This design was run with modified .lib files in place of the original ASAP7 PDK's. Gate delays, capacitances and power were changed (see the excerpt below), so these are not the results of the original ASAP7. The PDK's .lef, .gds and wire RC files are unchanged.

`src/rtl/keccak_squeeze_serializer.sv`:
```
// Squeeze-phase serializer for a Keccak sponge: streams rate lanes as 64-bit words
// and requests a permutation whenever the rate portion of the state is used up.
module keccak_squeeze_serializer #(
  parameter int RATE_LANES = 17,
  parameter int LEN_W      = 16
) (
  input  logic             clk,
  input  logic             rst,
  input  logic             start,
  input  logic [LEN_W-1:0] out_len,
  input  logic [1599:0]    state_in,
  output logic             perm_req,
  input  logic             perm_done,
  output logic [63:0]      dout,
  output logic             dout_valid,
  input  logic             dout_ready,
  output logic             last,
  output logic             busy,
  output logic             done
);

  localparam int LANE_W = (RATE_LANES > 1) ? $clog2(RATE_LANES) : 1;
  localparam logic [LANE_W-1:0] LAST_LANE = LANE_W'(RATE_LANES - 1);

  typedef enum logic [1:0] {IDLE, EMIT, PERM} state_t;

  state_t            state;
  logic [LEN_W-1:0]  remaining;
  logic [LANE_W-1:0] lane_idx;
  logic [4:0]        lane_sel;
  logic              handshake;

  // Lane index widened to the 25-lane address space so it can drive the state mux.
  assign lane_sel   = 5'(lane_idx);
  assign dout_valid = (state == EMIT);
  assign perm_req   = (state == PERM);
  assign busy       = (state != IDLE);
  assign handshake  = dout_valid && dout_ready;
  assign last       = dout_valid && (remaining == LEN_W'(1));
  assign dout       = dout_valid ? state_in[{lane_sel, 6'd0} +: 64] : 64'd0;

  always_ff @(posedge clk) begin
    if (rst) begin
      state     <= IDLE;
      remaining <= '0;
      lane_idx  <= '0;
      done      <= 1'b0;
    end else begin
      done <= 1'b0;
      case (state)
        IDLE: begin
          if (start) begin
            if (out_len == '0) begin
              done <= 1'b1;
            end else begin
              remaining <= out_len;
              lane_idx  <= '0;
              state     <= EMIT;
            end
          end
        end
        EMIT: begin
          if (handshake) begin
            // Finishing the squeeze wins over wrapping into a permutation.
            if (remaining == LEN_W'(1)) begin
              remaining <= '0;
              lane_idx  <= '0;
              state     <= IDLE;
              done      <= 1'b1;
            end else begin
              remaining <= remaining - LEN_W'(1);
              if (lane_idx == LAST_LANE) begin
                lane_idx <= '0;
                state    <= PERM;
              end else begin
                lane_idx <= lane_idx + LANE_W'(1);
              end
            end
          end
        end
        PERM: begin
          if (perm_done) begin
            state <= EMIT;
          end
        end
        default: state <= IDLE;
      endcase
    end
  end

endmodule

```
`config.mk`:
```
export PLATFORM = asap7
export DESIGN_NAME = keccak_squeeze_serializer
export DESIGN_NICKNAME = d
export VERILOG_FILES = /design/src/rtl/keccak_squeeze_serializer.sv
export SDC_FILE = /design/constraint.sdc
export NUM_CORES = 1
export LEC_CHECK = 0
export ABC_AREA = 0
export BUFFER_PORTS_ARGS = -buffer_cell BUFx2_ASAP7_75t_R
export CORE_AREA = 1 1 57.5 57.7
export CORNER = TC
export CTS_CLUSTER_SIZE = 8
export DETAILED_ROUTE_END_ITERATION = 16
export DIE_AREA = 0 0 58.5 58.7
export PLACE_DENSITY = 0.34
export SETUP_SLACK_MARGIN = 5.0
export SYNTH_ARGS = -nofsm -noshare
export SYNTH_HDL_FRONTEND = slang
export SYNTH_SLANG_ARGS = --single-unit
export TC_NLDM_LIB_FILES = /design/modified/asap7sc7p5t_AO_RVT_TT_nldm_211120.lib /design/modified/asap7sc7p5t_INVBUF_RVT_TT_nldm_220122.lib /design/modified/asap7sc7p5t_OA_RVT_TT_nldm_211120.lib /design/modified/asap7sc7p5t_SIMPLE_RVT_TT_nldm_211120.lib /design/modified/asap7sc7p5t_SEQ_RVT_TT_nldm_220123.lib
```
`constraint.sdc`:
```
# times in ps, capacitances in fF
create_clock -name clk -period 720 [get_ports clk]
set_clock_uncertainty 15 [all_clocks]
set_input_delay 108 -clock clk [delete_from_list [all_inputs] [get_ports clk]]
set_output_delay 108 -clock clk [all_outputs]
set_load 5 [all_outputs]
```
`asap7_excerpts/config.mk`:
```
# From asap7/config.mk (excerpt)
# A value set with ?= is a default, which the design's own settings replace.
export DONT_USE_CELLS          = *x1p*_ASAP7* *xp*_ASAP7*
export DONT_USE_CELLS          += SDF* ICG*
export PLACE_DENSITY ?= 0.60
export MIN_ROUTING_LAYER       ?= M2
export MIN_CLK_ROUTING_LAYER   ?= M4
export MAX_ROUTING_LAYER       ?= M7
```
`asap7_excerpts/tech.lef`:
```
# From asap7/lef/asap7_tech_1x_201209.lef (excerpt)
LAYER M1
  TYPE ROUTING ;
  DIRECTION VERTICAL ;
  PITCH 0.036 ;
  WIDTH 0.018 ;
END M1
LAYER M2
  TYPE ROUTING ;
  DIRECTION HORIZONTAL ;
  WIDTH 0.018 ;
  PITCH 0.045 0.036 ;
END M2
LAYER M3
  TYPE ROUTING ;
  DIRECTION VERTICAL ;
  PITCH 0.036 ;
  WIDTH 0.018 ;
END M3
LAYER M4
  TYPE ROUTING ;
  DIRECTION HORIZONTAL ;
  PITCH 0.048 ;
  WIDTH 0.024 ;
END M4
LAYER M5
  TYPE ROUTING ;
  DIRECTION VERTICAL ;
  PITCH 0.048 ;
  WIDTH 0.024 ;
END M5
LAYER M6
  TYPE ROUTING ;
  DIRECTION HORIZONTAL ;
  PITCH 0.064 ;
  WIDTH 0.032 ;
END M6
LAYER M7
  TYPE ROUTING ;
  DIRECTION VERTICAL ;
  PITCH 0.064 ;
  WIDTH 0.032 ;
  TYPE ROUTING ;
  DIRECTION VERTICAL ;
END M7
# From asap7/lef/asap7sc7p5t_28_R_1x_220121a.lef (excerpt)
SITE asap7sc7p5t
  CLASS CORE ;
  SIZE 0.054 BY 0.270 ;
END asap7sc7p5t
```
`asap7_excerpts/setRC.tcl`:
```
# From asap7/setRC.tcl (excerpt)
# Resistance in kohm and capacitance in fF, per um of wire. Final timing uses extracted values instead.
set_layer_rc -layer M2 -resistance 4.62311E-02 -capacitance 1.84542E-01
set_layer_rc -layer M3 -resistance 3.63251E-02 -capacitance 1.53955E-01
set_layer_rc -layer M4 -resistance 2.03083E-02 -capacitance 1.89434E-01
set_layer_rc -layer M5 -resistance 1.93005E-02 -capacitance 1.71593E-01
set_layer_rc -layer M6 -resistance 1.18619E-02 -capacitance 1.76146E-01
set_layer_rc -layer M7 -resistance 1.25311E-02 -capacitance 1.47030E-01
set_wire_rc -signal -resistance 3.23151E-02 -capacitance 1.73323E-01
set_wire_rc -clock -resistance 5.13971E-02 -capacitance 1.44549E-01
```
`asap7_excerpts/modified/cells.lib`:
```
/* Modified .lib (not the original ASAP7 values) */
/* Excerpt of the modified library that the flow read. Cells: for some kinds of gate, the type with
   the most total area after synthesis of the first run. It also covers part of the worst setup path
   after layout of the first run. Some of that path's arcs have their delay table, with only the
   index points near the path's slews and loads. Of an arc's conditions, only those that set its
   delay on the path are kept. The other tables are samples, cut to their first index points. All
   files have the units and conditions of the first. Everything else is left out. */
/* /design/modified/asap7sc7p5t_AO_RVT_TT_nldm_211120.lib (modified) */
library (asap7sc7p5t_AO_RVT_TT_nldm_211120) {
  delay_model : table_lookup;
  capacitive_load_unit (1,ff);
  leakage_power_unit : "1pW";
  time_unit : "1ps";
  voltage_unit : "1V";
  nom_voltage : 0.7;
  lu_table_template (delay_template_7x7_x1) {
    variable_1 : input_net_transition;
    variable_2 : total_output_net_capacitance;
  }
  power_lut_template (power_template_7x7_x1) {
    variable_1 : input_transition_time;
    variable_2 : total_output_net_capacitance;
  }
  cell (AO32x1_ASAP7_75t_R) {
    area : 0.11664;
    pin (Y) {
      direction : output;
      function : "(A1 * A2 * A3) + (B1 * B2)";
      timing () {
        related_pin : "A3";
        timing_sense : positive_unate;
        timing_type : combinational;
        when : "(A1 * A2 * B1 * !B2)";
        cell_fall (delay_template_7x7_x1) {
          index_1 ("10, 20, 40");
          index_2 ("1.44, 2.88, 5.76");
          values ( \
            "31.5703, 36.7867, 45.9866", \
            "34.0041, 39.2383, 48.4337", \
            "38.7033, 43.9344, 53.142" \
          );
        }
      }
    }
    pin (A1) {
      direction : input;
      capacitance : 0.386847;
      rise_capacitance : 0.383853;
      fall_capacitance : 0.386847;
    }
    pin (A2) {
      direction : input;
      capacitance : 0.320991;
      rise_capacitance : 0.320991;
      fall_capacitance : 0.31815;
    }
    pin (A3) {
      direction : input;
      capacitance : 0.358302;
      rise_capacitance : 0.358302;
      fall_capacitance : 0.355009;
    }
    pin (B1) {
      direction : input;
      capacitance : 0.341149;
      rise_capacitance : 0.341149;
      fall_capacitance : 0.341138;
    }
    pin (B2) {
      direction : input;
      capacitance : 0.308872;
      rise_capacitance : 0.308872;
      fall_capacitance : 0.304515;
    }
  }
  cell (AOI21x1_ASAP7_75t_R) {
    area : 0.11664;
    leakage_power () {
      value : 194.247;
    }
    pin (Y) {
      direction : output;
      function : "(!A1 * !B) + (!A2 * !B)";
      internal_power () {
        related_pin : "B";
        when : "(!A1 * !A2)";
        rise_power (power_template_7x7_x1) {
          index_1 ("5, 10, 20");
          index_2 ("0.36, 0.72, 1.44");
          values ( \
            "0.294242, 0.298821, 0.304407", \
            "0.287578, 0.293272, 0.298424", \
            "0.287274, 0.287203, 0.288991" \
          );
        }
      }
    }
    pin (A1) {
      direction : input;
      capacitance : 0.85664;
      rise_capacitance : 0.846099;
      fall_capacitance : 0.85664;
    }
    pin (A2) {
      direction : input;
      capacitance : 0.741733;
      rise_capacitance : 0.741733;
      fall_capacitance : 0.741098;
    }
    pin (B) {
      direction : input;
      capacitance : 0.873465;
      rise_capacitance : 0.873465;
      fall_capacitance : 0.871948;
    }
  }
}
/* /design/modified/asap7sc7p5t_INVBUF_RVT_TT_nldm_220122.lib (modified) */
library (asap7sc7p5t_INVBUF_RVT_TT_nldm_211120) {
  lu_table_template (delay_template_7x7_x1) {
    variable_1 : input_net_transition;
    variable_2 : total_output_net_capacitance;
  }
  power_lut_template (power_template_7x7_x1) {
    variable_1 : input_transition_time;
    variable_2 : total_output_net_capacitance;
  }
  cell (BUFx2_ASAP7_75t_R) {
    area : 0.0729;
    leakage_power () {
      value : 261.938;
    }
    pin (Y) {
      direction : output;
      function : "A";
      internal_power () {
        related_pin : "A";
        rise_power (power_template_7x7_x1) {
          index_1 ("5, 10");
          index_2 ("1.44, 2.88, 5.76");
          values ( \
            "0.232883, 0.244019, 0.254076", \
            "0.227998, 0.23821, 0.249599" \
          );
        }
      }
    }
    pin (A) {
      direction : input;
      capacitance : 0.486194;
      rise_capacitance : 0.486194;
      fall_capacitance : 0.486149;
    }
  }
  cell (BUFx6f_ASAP7_75t_R) {
    area : 0.1458;
    pin (Y) {
      direction : output;
      function : "A";
      timing () {
        related_pin : "A";
        timing_sense : positive_unate;
        timing_type : combinational;
        cell_fall (delay_template_7x7_x1) {
          index_1 ("40, 80");
          index_2 ("23.04, 46.08, 92.16, 184.32");
          values ( \
            "43.0798, 56.7637, 83.9387, 137.999", \
            "52.548, 66.3228, 93.3993, 147.39" \
          );
        }
      }
    }
    pin (A) {
      direction : input;
      capacitance : 1.09461;
      rise_capacitance : 1.09354;
      fall_capacitance : 1.09461;
    }
  }
  cell (INVx1_ASAP7_75t_R) {
    area : 0.04374;
    leakage_power () {
      value : 51.1588;
    }
    pin (Y) {
      direction : output;
      function : "!A";
      timing () {
        related_pin : "A";
        timing_sense : negative_unate;
        timing_type : combinational;
        cell_rise (delay_template_7x7_x1) {
          index_1 ("5, 10");
          index_2 ("0.72, 1.44");
          values ( \
            "7.11436, 10.1365", \
            "8.96034, 11.9644" \
          );
        }
      }
    }
    pin (A) {
      direction : input;
      capacitance : 0.477345;
      rise_capacitance : 0.477345;
      fall_capacitance : 0.477128;
    }
  }
}
/* /design/modified/asap7sc7p5t_OA_RVT_TT_nldm_211120.lib (modified) */
library (asap7sc7p5t_OA_RVT_TT_nldm_211120) {
  lu_table_template (delay_template_7x7_x1) {
    variable_1 : input_net_transition;
    variable_2 : total_output_net_capacitance;
  }
  power_lut_template (power_template_7x7_x1) {
    variable_1 : input_transition_time;
    variable_2 : total_output_net_capacitance;
  }
  cell (OA211x2_ASAP7_75t_R) {
    area : 0.11664;
    leakage_power () {
      value : 164.784;
    }
    pin (Y) {
      direction : output;
      function : "(A1 * B * C) + (A2 * B * C)";
      timing () {
        related_pin : "A1";
        timing_sense : positive_unate;
        timing_type : combinational;
        cell_fall (delay_template_7x7_x1) {
          index_1 ("160, 320");
          index_2 ("1.44, 2.88");
          values ( \
            "60.2382, 64.5941", \
            "78.3627, 83.1603" \
          );
        }
      }
      internal_power () {
        related_pin : "C";
        when : "(!A1 * A2 * B)";
        rise_power (power_template_7x7_x1) {
          index_1 ("5, 10");
          index_2 ("1.44, 2.88");
          values ( \
            "0.164206, 0.1696", \
            "0.162486, 0.168001" \
          );
        }
      }
    }
    pin (A1) {
      direction : input;
      capacitance : 0.463687;
      rise_capacitance : 0.458967;
      fall_capacitance : 0.463687;
    }
    pin (A2) {
      direction : input;
      capacitance : 0.491063;
      rise_capacitance : 0.490818;
      fall_capacitance : 0.491063;
    }
    pin (B) {
      direction : input;
      capacitance : 0.374121;
      rise_capacitance : 0.374121;
      fall_capacitance : 0.368172;
    }
    pin (C) {
      direction : input;
      capacitance : 0.384231;
      rise_capacitance : 0.384231;
      fall_capacitance : 0.376063;
    }
  }
}
/* /design/modified/asap7sc7p5t_SIMPLE_RVT_TT_nldm_211120.lib (modified) */
library (asap7sc7p5t_SIMPLE_RVT_TT_nldm_211120) {
  lu_table_template (delay_template_7x7_x1) {
    variable_1 : input_net_transition;
    variable_2 : total_output_net_capacitance;
  }
  cell (AND2x2_ASAP7_75t_R) {
    area : 0.08748;
    leakage_power () {
      value : 227.675;
    }
    pin (Y) {
      direction : output;
      function : "(A * B)";
      timing () {
        related_pin : "A";
        timing_sense : positive_unate;
        timing_type : combinational;
        cell_rise (delay_template_7x7_x1) {
          index_1 ("5, 10");
          index_2 ("1.44, 2.88");
          values ( \
            "18.6405, 22.0778", \
            "19.8025, 23.2294" \
          );
        }
      }
    }
    pin (A) {
      direction : input;
      capacitance : 0.338328;
      rise_capacitance : 0.338328;
      fall_capacitance : 0.329072;
    }
    pin (B) {
      direction : input;
      capacitance : 0.368425;
      rise_capacitance : 0.368217;
      fall_capacitance : 0.368425;
    }
  }
  cell (NAND2x1_ASAP7_75t_R) {
    area : 0.08748;
    leakage_power () {
      value : 114.044;
    }
    pin (Y) {
      direction : output;
      function : "(!A) + (!B)";
      timing () {
        related_pin : "A";
        timing_sense : negative_unate;
        timing_type : combinational;
        cell_rise (delay_template_7x7_x1) {
          index_1 ("5, 10, 20");
          index_2 ("0.72, 1.44");
          values ( \
            "10.0658, 12.9411", \
            "11.7297, 14.6994", \
            "15.2782, 18.1919" \
          );
        }
      }
    }
    pin (A) {
      direction : input;
      capacitance : 0.891165;
      rise_capacitance : 0.891165;
      fall_capacitance : 0.858574;
    }
    pin (B) {
      direction : input;
      capacitance : 0.891298;
      rise_capacitance : 0.889959;
      fall_capacitance : 0.891298;
    }
  }
  cell (NOR2x1_ASAP7_75t_R) {
    area : 0.08748;
    leakage_power () {
      value : 92.731;
    }
    pin (Y) {
      direction : output;
      function : "(!A * !B)";
      timing () {
        related_pin : "A";
        timing_sense : negative_unate;
        timing_type : combinational;
        cell_rise (delay_template_7x7_x1) {
          index_1 ("5, 10");
          index_2 ("0.72, 1.44, 2.88");
          values ( \
            "11.5852, 15.0874, 21.9867", \
            "13.4621, 16.9919, 23.9271" \
          );
        }
      }
    }
    pin (A) {
      direction : input;
      capacitance : 0.660898;
      rise_capacitance : 0.63607;
      fall_capacitance : 0.660898;
    }
    pin (B) {
      direction : input;
      capacitance : 0.671339;
      rise_capacitance : 0.671339;
      fall_capacitance : 0.669709;
    }
  }
  cell (OR4x1_ASAP7_75t_R) {
    area : 0.10206;
    leakage_power () {
      value : 190.978;
    }
    pin (Y) {
      direction : output;
      function : "(A) + (B) + (C) + (D)";
      timing () {
        related_pin : "C";
        timing_sense : positive_unate;
        timing_type : combinational;
        cell_fall (delay_template_7x7_x1) {
          index_1 ("20, 40");
          index_2 ("0.72, 1.44, 2.88");
          values ( \
            "38.6533, 42.6983, 49.2213", \
            "42.473, 46.5051, 53.0175" \
          );
        }
      }
    }
    pin (A) {
      direction : input;
      capacitance : 0.405399;
      rise_capacitance : 0.405399;
      fall_capacitance : 0.402899;
    }
    pin (B) {
      direction : input;
      capacitance : 0.375261;
      rise_capacitance : 0.36793;
      fall_capacitance : 0.375261;
    }
    pin (C) {
      direction : input;
      capacitance : 0.372488;
      rise_capacitance : 0.36518;
      fall_capacitance : 0.372488;
    }
    pin (D) {
      direction : input;
      capacitance : 0.385718;
      rise_capacitance : 0.377259;
      fall_capacitance : 0.385718;
    }
  }
  cell (XNOR2x2_ASAP7_75t_R) {
    area : 0.16038;
    leakage_power () {
      value : 383.19;
    }
    pin (Y) {
      direction : output;
      function : "(A * B) + (!A * !B)";
      timing () {
        related_pin : "A";
        timing_sense : positive_unate;
        timing_type : combinational;
        when : "B";
        cell_rise (delay_template_7x7_x1) {
          index_1 ("5, 10");
          index_2 ("1.44, 2.88, 5.76");
          values ( \
            "18.769, 21.9366, 27.3763", \
            "19.7586, 22.9258, 28.3665" \
          );
        }
      }
    }
    pin (A) {
      direction : input;
      capacitance : 0.748944;
      rise_capacitance : 0.745663;
      fall_capacitance : 0.748944;
    }
    pin (B) {
      direction : input;
      capacitance : 0.724068;
      rise_capacitance : 0.724068;
      fall_capacitance : 0.643543;
    }
  }
}
/* /design/modified/asap7sc7p5t_SEQ_RVT_TT_nldm_220123.lib (modified) */
library (asap7sc7p5t_SEQ_RVT_TT_nldm_220123) {
  lu_table_template (delay_template_7x7) {
    variable_1 : input_net_transition;
    variable_2 : total_output_net_capacitance;
  }
  cell (DFFHQNx1_ASAP7_75t_R) {
    area : 0.2916;
    leakage_power () {
      value : 243.521;
    }
    pin (QN) {
      direction : output;
      function : "IQN";
    }
    pin (CLK) {
      direction : input;
      capacitance : 0.384536;
      rise_capacitance : 0.384318;
      fall_capacitance : 0.384536;
    }
    pin (D) {
      direction : input;
      capacitance : 0.452646;
      rise_capacitance : 0.452646;
      fall_capacitance : 0.450122;
    }
    ff (IQN,IQNN) {
      clocked_on : "CLK";
      next_state : "!D";
    }
  }
  cell (DFFHQNx3_ASAP7_75t_R) {
    area : 0.32076;
    pin (QN) {
      direction : output;
      function : "IQN";
      timing () {
        related_pin : "CLK";
        timing_sense : non_unate;
        timing_type : rising_edge;
        cell_fall (delay_template_7x7) {
          index_1 ("5, 10, 20, 40");
          index_2 ("5.76, 11.52");
          values ( \
            "96.4861, 111.111", \
            "98.6451, 113.265", \
            "102.738, 117.358", \
            "109.738, 124.352" \
          );
        }
      }
    }
    pin (CLK) {
      direction : input;
      capacitance : 0.384962;
      rise_capacitance : 0.384962;
      fall_capacitance : 0.384744;
    }
    pin (D) {
      direction : input;
      capacitance : 0.452531;
      rise_capacitance : 0.452531;
      fall_capacitance : 0.450339;
    }
    ff (IQN,IQNN) {
      clocked_on : "CLK";
      next_state : "!D";
    }
  }
}
```
(results with the modified .lib)
Yosys cells after proc, flatten, opt, wreduce, memory -nomap -nowiden
Index checks and enable logic that the tools add are counted.

operators by class
  $add $sub $neg = 2
  shift operators = 1
  multiplexer cells = 24
  reductions and logical operators = 8
  eq/ne operators = 9

operators with widths
  operator                 number
  $shiftx A1600 B12 Y64    1
  $mux W16                 4
  $mux W64                 1
  $pmux W16 S2             1
  $mux W5                  5
  $eq A16 B1 Y1 const B    1
  $logic_not A16 Y1        1
  $sub A16 B1 Y16 const B  1
  $mux W2                  6
  $pmux W5 S2              1
  $pmux W2 S3              1
  $add A5 B1 Y5 const B    1
  $eq A5 B5 Y1 const B     1
  $reduce_and A5 Y1        1
  $mux W1                  4
  $ne A2 B1 Y1 const B     2
  $ne A2 B2 Y1 const B     2
  $reduce_and A4 Y1        1
  $reduce_bool A2 Y1       2
  $ne A3 B1 Y1 const B     1
  $eq A2 B1 Y1 const B     1
  $eq A2 B2 Y1 const B     1
  $logic_and A1 B1 Y1      2
  $logic_not A2 Y1         1
  $pmux W1 S2              1

word-level totals
  bits in registers = 24
  logic and storage cells = 48
  output and inout bits = 69
  bits of input ports = 1,621

Longest topological paths before layout
Gate-level depths: netlist of the first run.

  depth after elaboration = 5
  mapped depth = 9
  depth with buffers taken out = 6

Worst setup path before layout of the first run
No wires, ideal clock.

  path type = register to output
  start point = register lane_idx[0]
  end point = output port dout[0]
  setup slack = 293.4 ps
  arrival time = 303.6 ps
  cell stages (with the launch flop) = 8
  required time = 597.0 ps
  path buffers = 3
  cells stage by stage = DFFHQNx1 > BUFx2 > BUFx2 > BUFx2 > NAND2x1 > OA211x2 > OR4x1 > AOI221x1

between the ends
  cells in the longest elaborated chain, start to end = 2

RTL lines
  what                    RTL line  RTL
  from (decl)             29        logic [LANE_W-1:0] lane_idx;
  from (signal assigned)  76        lane_idx <= lane_idx + LANE_W'(1);
  $shiftx A1600 B12 Y64   40        assign dout = dout_valid ? state_in[{lane_sel, 6'd0} +: 64] : 64'd0;
  $mux W64                40
  to (decl)               14        output logic [63:0] dout,

No other way between the ends.

Final worst setup path of the first run
  start point = register lane_idx[1]
  end point = output port dout[12]

Same word-level chain as after synthesis.

Use of the excerpt's cells after synthesis of the first run
cells by type
  library cell                   number  total area (um^2)
  OA211x2                        265     30.910
  AOI21x1                        258     30.093
  BUFx2                          346     25.223
  AND2x2                         268     23.445
  NAND2x1                        203     17.758
  INVx1                          402     17.583
  OR4x1                          130     13.268
  NOR2x1                         142     12.422
  AO32x1                         75      8.748
  DFFHQNx1                       24      6.998
  BUFx6f                         3       0.437
  XNOR2x2                        1       0.160
  types not in the excerpt (21)  788     102.497
  all cells                      2,905   289.544

Slew, load and delay along the final worst setup path of the first run
Extracted parasitics: loads include the wires, and delays are computed at the effective capacitance, not at the whole load.

launch
  path type = register to output
  clock arrival at the launching flip-flop = 44.2 ps

arcs
  library cell  arc        edges         wire delay to the input (ps)  input slew (ps)  output load (fF)  arc delay (ps)  arrival at the output (ps)
  DFFHQNx3      CLK to QN  rise to fall  0.0                           14.6             10.09             109.6           153.7
  BUFx6f        A to Y     fall to fall  2.3                           68.6             38.76             49.0            205.0
  BUFx6f        A to Y     fall to fall  10.2                          69.6             59.49             43.2            258.4
  OA211x2       A1 to Y    fall to fall  82.0                          260.2            2.49              74.8            415.2
  OR4x1         C to Y     fall to fall  0.6                           23.2             0.61              38.7            454.4
  AO32x1        A3 to Y    fall to fall  0.0                           14.8             3.07              38.2            492.7
  AOI221x1      B1 to Y    fall to rise  0.9                           28.2             0.71              16.6            510.2
  BUFx2         A to Y     rise to rise  0.1                           36.7             5.25              37.3            547.5

end of the path
  arrival time = 548.2 ps
  required time = 597.0 ps
  setup slack = 48.8 ps

(results with the modified .lib)
==> impl_metrics.env, run 1 <==
export IMPL_layout_nets=5970
export IMPL_final_area_um2=418
export IMPL_dieArea_um2=3430
export IMPL_ys_seq_elements=24
export IMPL_p_leak_nw=571
export IMPL_synth_adder_area_share_pct=0
export IMPL_path_delay_family="compound AO/OA/AOI/OAI gates"
export IMPL_synth_compound_area_share_pct=54.1
export IMPL_core_um2=3180
export IMPL_rsz0062_at_grt="false"
export IMPL_cp_end_kind="primary output"
export IMPL_regArea_um2=7.14
export IMPL_drive_gt1_share_pct=57.0
export IMPL_hpwl_um=22500
export IMPL_postCtsResizedCells=0
export IMPL_cts_root_buf="BUFx16f"
export IMPL_crit_slowest_cell="DFFHQNx3"
export IMPL_synth_xor_area_share_pct=0.0554
export IMPL_synthCells=2905
export IMPL_gr_total_overflow=0
export IMPL_swShare_pct=41.0
export IMPL_clock_latency_ps=44
export IMPL_num_rows=209
export IMPL_synthTopCellsByArea="OA211x2 11%, AOI21x1 10%, BUFx2 8.7%, AND2x2 8.1%, OAI21x1 8.1%"
export IMPL_worst_path_buf_inv=3
export IMPL_drt_pass1_iterations=4
export IMPL_crit_path_start="lane_idx[1]"
export IMPL_crit_path_max_fanout=91
export IMPL_postCtsSetupBuffers=0
export IMPL_p_clk_share_pct=7.1
export IMPL_grt_pass1_vias=35960
export IMPL_max_freq_ghz=1.49
export IMPL_max_slew_margin_pct=13.7
export IMPL_worstSetupPathType="register to primary output"
export IMPL_diodes=0
export IMPL_regToRegStartpoint="state[0]"
export IMPL_avgSynthCellArea_um2=0.0997
export IMPL_mostFrequentLayoutCells="1689 x BUFx2, 399 x INVx1, 268 x AND2x2"
export IMPL_port_buffers=1689
export IMPL_syn_num_nets=4526
export IMPL_crit_arrival_ps=548
export IMPL_drc_errors=0
export IMPL_p_seq_share_pct=8.1
export IMPL_min_path_type="register to register"
export IMPL_tightest_slew_ps=276
export IMPL_ant_nets=0
export IMPL_status="finished, final reports clean"
export IMPL_path_depth=7
export IMPL_cts_buffer_depth=2
export IMPL_start_util_pct=9.09
export IMPL_ys_seq_area_share_pct=2.42
export IMPL_final_common_cell="BUFx2"
export IMPL_rr_worst_depth=7
export IMPL_multi_input_area_um2=239
export IMPL_setup_ws_ps=48.8
export IMPL_maxCapViolations=0
export IMPL_fill_cells=13693
export IMPL_p_int_mw=0.471
export IMPL_hold_path_cell_count=1
export IMPL_p_sw_mw=0.328
export IMPL_placed_area_um2=416
export IMPL_num_io_pins=1690
export IMPL_post_route_util_pct=13.1
export IMPL_synth_top_cell_by_area="OA211x2"
export IMPL_clkSinkCount=24
export IMPL_synthDistinctLibCells=33
export IMPL_die_h_um=58.7
export IMPL_cts_hold_buf=0
export IMPL_crit_top_cell="BUFx6f"
export IMPL_hold_viol_final=0
export IMPL_setup_viol=0
export IMPL_critPathMaxStageDelay_ps=110
export IMPL_crit_path_cell_trace="BUFx6f > BUFx6f > OA211x2 > OR4x1 > AO32x1 > AOI221x1 > BUFx2"
export IMPL_totalPowerFinal_mw=0.800
export IMPL_start_kind="register"
export IMPL_tritoncts_num_buffers=3
export IMPL_finalCritPeriodShare_pct=93.2
export IMPL_tns_ps=0
export IMPL_wl_per_cell_um=5.30
export IMPL_drt_initial_drc_count=814
export IMPL_required_ps=597
export IMPL_synth_comb_area_leader="compound AO/OA/AOI/OAI gates"
export IMPL_clkTransAtPathRegs_ps=15
export IMPL_report_final_slew_viol_count=0
export IMPL_ir_drop_v=0.00126
export IMPL_yosys_warnings=1
export IMPL_yosysTopAreaCellShare_pct=10.7
export IMPL_track_usage_pct=8.69
export IMPL_globalplace_congestion=0.619
export IMPL_p_per_area_nw_per_um2=1910
export IMPL_synth_simple_area_share_pct=28.2
export IMPL_fp_dieW_um=58.5
export IMPL_pwr_share_comb_pct=84.8
export IMPL_vias=39158
export IMPL_cts_tree="done"
export IMPL_dp_slack_ps=93.2
export IMPL_h_tree_depth=1
export IMPL_finalCriticalPeriod_ps=671
export IMPL_grt_pass1_wl_um=32900
export IMPL_area_growth_syn_to_layout_pct=44.3
export IMPL_viasPerCell=7.87
export IMPL_grt_max_degree=92
export IMPL_worstHoldStart="remaining[11]"
export IMPL_wirelength_um=26400
export IMPL_netlist_area_um2=290
-- worst reg2reg max path, stage by stage, from the launching register on --
cell and delay, ps:
DFFHQNx1 89, INVx1 46, NAND2x1 45, BUFx6f 47, BUFx3 49, AO21x1 50, OAI21x1 25, AND4x1 44
-- logic make-up (layout without fill, tap and decap cells) --
logic type / after synthesis / count (layout)
compound gates: 1215 / 1215
xor+xnor: 1 / 1
buf+inv: 758 / 2201
flops: 24 / 24
simple gates: 907 / 907
-- power groups by stage --
stage	Sequential [mW]	Combinational, mW	Clock [mW]
after floorplan	0.0647	0.380	0
after global placement	0.0665	0.682	0
after detailed placement	0.0666	0.682	0
after CTS	0.0651	0.684	0.0590
after global routing	0.0653	0.711	0.0605
final	0.0650	0.679	0.0564
-- through the flow --
step	hold WS [ps]	cells
after floorplan	49.3	2905
after global placement	51.7	4971
after detailed placement	52.8	4971
after CTS	53.3	4975
after global routing	56.4	4977
final	54.4	4977
-- cell usage after synthesis, drive strengths merged --
master	n
AND2	268
AND3	74
AND4	11
AND5	8
AO21	82
AO22	3
AO221	127
AO222	64
AO32	75
AOI21	258
AOI211	66
AOI221	67
BUF	355
DFFHQN	24
INV	403
NAND2	204
NAND3	1
NOR2	142
OA21	5
OA211	265
OA221	1
OA33	1
OAI21	201
OR2	66
OR3	2
OR4	130
OR5	1
XNOR2	1
-- path summary, 6_finish.rpt --
path / slack [ps] / to
hold / removal: 54 / remaining[11]
hold reg to reg: 54 / remaining[11]
setup reg to reg: 291 / lane_idx[3]
setup / recovery: 49 / dout[12]
-- flip-flops by register name, indices dropped and copies added, names as in the netlist --
register   flops
state          2
remaining     16
lane_idx       5
done           1
-- area by class of cell --
type                    count  share of cell area [%]
clock buffers               3                   0.230
clock inverters             1                  0.0174
inverters                 403                    4.27
multi-input cells        2123                    57.1
flip-flops and latches     24                    1.71
well taps                 629                    4.39
repair buffers           1794                    32.3
-- metal layers --
layer  GRT usage [%]  routed length, um
M2              17.8               9460
M6            0.0251                 15
M3              15.2              10600
M5              4.57               2580
M7                 0                  5
M4              5.47               3750
No activity file was read; power rests on OpenSTA's default activity.
==> inputs of run 2 (changes only) <==
--- a/config.mk
+++ b/config.mk
@@ -7,11 +7,11 @@
 export LEC_CHECK = 0
 export ABC_AREA = 0
 export BUFFER_PORTS_ARGS = -buffer_cell BUFx2_ASAP7_75t_R
-export CORE_AREA = 1 1 57.5 57.7
+export CORE_AREA = 1.5 1.5 56.4 56.6
 export CORNER = TC
 export CTS_CLUSTER_SIZE = 8
 export DETAILED_ROUTE_END_ITERATION = 16
-export DIE_AREA = 0 0 58.5 58.7
+export DIE_AREA = 0 0 57.9 58.1
 export PLACE_DENSITY = 0.34
 export SETUP_SLACK_MARGIN = 5.0
 export SYNTH_ARGS = -nofsm -noshare
==> constraint.sdc (replaced) <==
# times in ps, capacitances in fF
create_clock -name clk -period 720 [get_ports clk]
set_clock_uncertainty 15 [all_clocks]
set_input_delay 36 -clock clk [delete_from_list [all_inputs] [get_ports clk]]
set_output_delay 36 -clock clk [all_outputs]
set_load 5 [all_outputs]
(results with the modified .lib)
==> run 2 against run 1 <==
Wire length grew 1.6%. Core utilization grew 0.70 points. Count of clock-buffer cells in the layout is the same. Die area shrank 2.0%. Total power is essentially flat. Combinational power is essentially flat. Final area shrank 0.52%. Sequential power grew 2%. Final cell count shrank 0.54%.
==> impl_metrics.env, run 2 (synthesized netlist as in run 1, its figures left out) <==
export IMPL_vias=39227
export IMPL_hold_viol_final=0
export IMPL_crit_slowest_cell="DFFHQNx3"
export IMPL_clkSinkCount=24
export IMPL_crit_arrival_ps=569
export IMPL_postCtsSetupBuffers=0
export IMPL_port_buffers=1689
export IMPL_hpwl_um=22900
export IMPL_core_um2=3010
export IMPL_start_util_pct=9.63
export IMPL_mostFrequentLayoutCells="1689 x BUFx2, 399 x INVx1, 268 x AND2x2"
export IMPL_wl_per_cell_um=5.42
export IMPL_p_seq_share_pct=8.3
export IMPL_cts_buffer_depth=2
export IMPL_drt_initial_drc_count=798
export IMPL_largest_reg_flops=16
export IMPL_track_usage_pct=8.97
export IMPL_ant_nets=0
export IMPL_whs_ps=9.68
export IMPL_layout_cells_non_filler=4950
export IMPL_gr_total_overflow=0
export IMPL_worstSetupPathType="register to primary output"
export IMPL_critPathMaxStageDelay_ps=126
export IMPL_p_leak_nw=563
export IMPL_postCtsResizedCells=0
export IMPL_grt_pass1_vias=35489
export IMPL_p_sw_mw=0.331
export IMPL_ir_drop_v=0.00125
export IMPL_p_int_mw=0.469
export IMPL_reg_top3="remaining (16), lane_idx (5), state (2)"
export IMPL_placed_cells=4945
export IMPL_start_kind="register"
export IMPL_cts_hold_buf=0
export IMPL_drt_pass1_iterations=4
export IMPL_tritoncts_num_buffers=3
export IMPL_cts_tree="done"
export IMPL_status="finished, final reports clean"
export IMPL_rr_worst_depth=5
export IMPL_dieArea_um2=3360
export IMPL_h_tree_depth=1
export IMPL_num_rows=203
export IMPL_finalCriticalPeriod_ps=620
export IMPL_clkTransAtPathRegs_ps=14
export IMPL_maxCapViolations=0
export IMPL_tightest_slew_ps=293
export IMPL_swShare_pct=41.3
export IMPL_num_io_pins=1690
export IMPL_drive_gt1_share_pct=56.9
export IMPL_die_h_um=58.1
export IMPL_cp_end_kind="primary output"
export IMPL_area_growth_syn_to_layout_pct=43.6
export IMPL_max_freq_ghz=1.61
export IMPL_tns_ps=0
export IMPL_layout_nets=5961
export IMPL_regToRegStartpoint="lane_idx[0]"
export IMPL_fp_dieW_um=57.9
export IMPL_setup_viol=0
export IMPL_rsz0062_at_grt="false"
export IMPL_worstHoldStart="start"
export IMPL_viasPerCell=7.92
export IMPL_diodes=0
export IMPL_final_area_um2=416
export IMPL_report_final_slew_viol_count=0
export IMPL_grt_max_degree=105
export IMPL_clock_latency_ps=43
export IMPL_largest_register="remaining"
export IMPL_max_slew_margin_pct=8.58
export IMPL_pwr_share_comb_pct=84.7
export IMPL_cts_root_buf="BUFx16f"
export IMPL_crit_path_cell_trace="INVx4 > BUFx6f > BUFx3 > OA211x2 > AOI211x1 > OR4x1 > AOI221x1 > BUFx2"
export IMPL_crit_path_max_fanout=61
export IMPL_wirelength_um=26800
export IMPL_p_clk_share_pct=7.0
export IMPL_grt_pass1_wl_um=33400
export IMPL_final_common_cell="BUFx2"
export IMPL_required_ps=669
export IMPL_finalCritPeriodShare_pct=86.1
export IMPL_placed_area_um2=414
export IMPL_p_per_area_nw_per_um2=1930
export IMPL_crit_path_start="lane_idx[0]"
export IMPL_min_path_type="input port to register"
export IMPL_globalplace_congestion=0.625
export IMPL_totalPowerFinal_mw=0.800
export IMPL_drc_errors=0
export IMPL_hold_path_cell_count=3
## run 2: cell types whose count changed in the layout (fill, tap and decap cells not counted), sizes merged
cell and delta:
BUF -9
## run 2: path summary, 6_finish.rpt
kind | to | slack [ps]
setup / recovery | dout[39] | 100
hold / removal | done | 10
setup reg to reg | lane_idx[1] | 304
hold reg to reg | remaining[11] | 54
## run 2: through the flow
stage	util [%]	setup WS (ps)
after floorplan	-	365
after global placement	13.8	152
after detailed placement	13.8	152
after CTS	13.8	102
after global routing	13.8	58.9
final	13.8	100
## run 2: metal layers
| layer | routed length [um] | vias to the layer above | track usage, % |
|---|---|---|---|
| M1 | - | 13494 | - |
| M2 | 9530 | 21046 | 18.1 |
| M3 | 10200 | 3546 | 15.0 |
| M4 | 3930 | 1111 | 6.01 |
| M5 | 3040 | 20 | 5.54 |
| M6 | 47 | 10 | 0.149 |
| M7 | 34 | - | 0.0754 |
## run 2: worst max-delay path, delay by kind of cell, from the launching register on
family                 cells  cell delay, ps
buffers and inverters      4             198
flip-flops                 1             126
AO/OA/AOI/OAI              3              70
AND/OR/NAND/NOR            1              45
## run 2: final cells by class
class                   count  area (um2)
flip-flops and latches     24        7.14
fillers                 12962        2590
inverters                 403        17.9
clock buffers               3       0.962
multi-input cells        2123         239
clock inverters             1      0.0729
repair buffers           1785         133
well taps                 611        17.8
## run 2: power groups by stage
stage,clock (mW),combinational (mW),sequential (mW)
2_1_floorplan,0,0.380,0.0647
3_3_place_gp,0,0.682,0.0680
3_5_place_dp,0,0.681,0.0680
4_1_cts,0.0568,0.683,0.0667
5_1_grt,0.0581,0.710,0.0669
6_report,0.0562,0.678,0.0665
==> inputs of run 3 (changes only) <==
--- a/config.mk
+++ b/config.mk
@@ -12,6 +12,7 @@
 export CTS_CLUSTER_SIZE = 8
 export DETAILED_ROUTE_END_ITERATION = 16
 export DIE_AREA = 0 0 57.9 58.1
+export GPL_TIMING_DRIVEN = 0
 export PLACE_DENSITY = 0.34
 export SETUP_SLACK_MARGIN = 5.0
 export SYNTH_ARGS = -nofsm -noshare
(results with the modified .lib)
==> run 3 against run 2 <==
Core utilization grew 0.53 points. Worst hold slack improved by 12 ps. Critical path depth unchanged. Final area grew 3.9%. Clock power is 5.5% higher. Sequential cell count is the same. Non-clock buffer count up 259. Wire length increased by 30%. Final cell count is 5.2% higher. Worst setup slack got worse by 12 ps. First-iteration DRC count up 6.3%. Register-to-register slack worse by 63 ps.
==> impl_metrics.env, run 3 (synthesized netlist as in run 1, its figures left out) <==
export IMPL_max_slew_margin_pct=37.3
export IMPL_placed_area_um2=430
export IMPL_diodes=0
export IMPL_area_growth_syn_to_layout_pct=49.1
export IMPL_ir_drop_v=0.00170
export IMPL_h_tree_depth=1
export IMPL_rsz0062_at_grt="false"
export IMPL_pwr_share_comb_pct=86.1
export IMPL_start_kind="register"
export IMPL_largest_register="remaining"
export IMPL_dieArea_um2=3360
export IMPL_whs_ps=21.9
export IMPL_wl_m4_um=4680
export IMPL_report_final_slew_viol_count=0
export IMPL_drt_initial_drc_count=848
export IMPL_vias=41988
export IMPL_min_path_type="input port to register"
export IMPL_crit_path_cell_trace="BUFx2 > BUFx2 > NOR2x2 > BUFx2 > OA211x2 > OR4x1 > AOI221x1 > BUFx2"
export IMPL_swShare_pct=44.2
export IMPL_drt_pass1_iterations=4
export IMPL_max_freq_ghz=1.58
export IMPL_tightest_slew_ps=200
export IMPL_grt_max_degree=14
export IMPL_drc_errors=0
export IMPL_cts_tree="done"
export IMPL_num_rows=203
export IMPL_ant_nets=0
export IMPL_crit_arrival_ps=581
export IMPL_clock_latency_ps=40
export IMPL_track_usage_pct=11.8
export IMPL_finalCriticalPeriod_ps=632
export IMPL_viasPerCell=8.06
export IMPL_wirelength_um=35000
export IMPL_cts_root_buf="BUFx16f"
export IMPL_grt_pass1_vias=37257
export IMPL_status="finished, final reports clean"
export IMPL_crit_top_cell="BUFx2"
export IMPL_p_leak_nw=602
export IMPL_final_common_cell="BUFx2"
export IMPL_final_area_um2=432
export IMPL_required_ps=669
export IMPL_worstSetupPathType="register to primary output"
export IMPL_hpwl_um=30600
export IMPL_m2Wirelength_um=13000
export IMPL_p_int_mw=0.498
export IMPL_critPathMaxStageDelay_ps=88
export IMPL_p_clk_share_pct=6.6
export IMPL_p_seq_share_pct=7.2
export IMPL_grt_pass1_wl_um=41600
export IMPL_reg_top3="remaining (16), lane_idx (5), state (2)"
export IMPL_core_um2=3010
export IMPL_p_per_area_nw_per_um2=2070
export IMPL_hold_path_cell_count=4
export IMPL_largest_reg_flops=16
export IMPL_drive_gt1_share_pct=59.2
export IMPL_rr_worst_depth=7
export IMPL_cp_end_kind="primary output"
export IMPL_port_buffers=1689
export IMPL_setup_viol=0
export IMPL_crit_slowest_cell="BUFx2"
export IMPL_globalplace_congestion=0.648
export IMPL_cts_buffer_depth=2
export IMPL_wl_per_cell_um=6.72
export IMPL_tritoncts_num_buffers=3
export IMPL_gr_total_overflow=0
export IMPL_p_sw_mw=0.395
export IMPL_clkSinkCount=24
export IMPL_num_io_pins=1690
export IMPL_tns_ps=0
export IMPL_wl_m3_um=14000
export IMPL_maxCapViolations=0
export IMPL_fp_dieW_um=57.9
export IMPL_mostFrequentLayoutCells="2035 x BUFx2, 402 x INVx1, 268 x AND2x2"
export IMPL_layout_nets=6220
export IMPL_clkTransAtPathRegs_ps=13
export IMPL_crit_path_max_fanout=10
export IMPL_finalCritPeriodShare_pct=87.8
export IMPL_die_h_um=58.1
export IMPL_start_util_pct=9.63
export IMPL_hold_viol_final=0
export IMPL_cts_hold_buf=0
[run 3: worst paths after layout]
| path | from | to | slack (ps) |
|---|---|---|---|
| setup / recovery | lane_idx[1] | dout[35] | 88 |
| hold / removal | out_len[7] | remaining[7] | 22 |
| setup reg to reg | lane_idx[0] | lane_idx[1] | 241 |
| hold reg to reg | remaining[11] | remaining[11] | 55 |
[run 3: layout make-up]
cell class              instances  area (um2)
fillers                     13349        2580
multi-input cells            2123         239
repair buffers               1689         123
clock buffers                   4        1.14
well taps                     611        17.8
flip-flops and latches         24        7.00
plain buffers                 355        26.4
inverters                     403        17.6
[run 3: routing by layer]
metal	part of all wire, %	GRT usage [%]
M2	37	24.3
M3	40	20.7
M4	13	7.28
M5	9.5	6.09
M6	0.043	0.0473
M7	0	0
[run 3: power by group through the flow]
stage               registers (mW)  logic, mW  clock network [mW]
floorplan                   0.0647      0.380                   0
global placement            0.0658      0.774                   0
detailed placement          0.0657      0.774                   0
CTS                         0.0644      0.777              0.0600
global route                0.0647      0.803              0.0616
finish                      0.0645      0.770              0.0593
[run 3: per-stage QoR]
step | setup WS, ps | std cells | util, % | power (mW)
after global routing | 27.6 | 5209 | 14.4 | 0.929
after floorplan | 365 | 2905 | - | 0.445
after global placement | 52.8 | 5205 | 14.3 | 0.840
after detailed placement | 60.1 | 5205 | 14.3 | 0.840
after CTS | 14.6 | 5209 | 14.4 | 0.901
final | 87.9 | 5209 | 14.4 | 0.894
[run 3: repair_timing]
item                       in CTS  in global routing
setup buffers                   0                  0
resized for setup               0                  1
setup endpoints to repair       0                  1
[run 3: worst max-delay path: cells and delay by family, from the launching register on]
kind            cells  cell delay, ps
buf+inv             4             235
compound gates      2              85
flops               1              63
simple gates        2             113
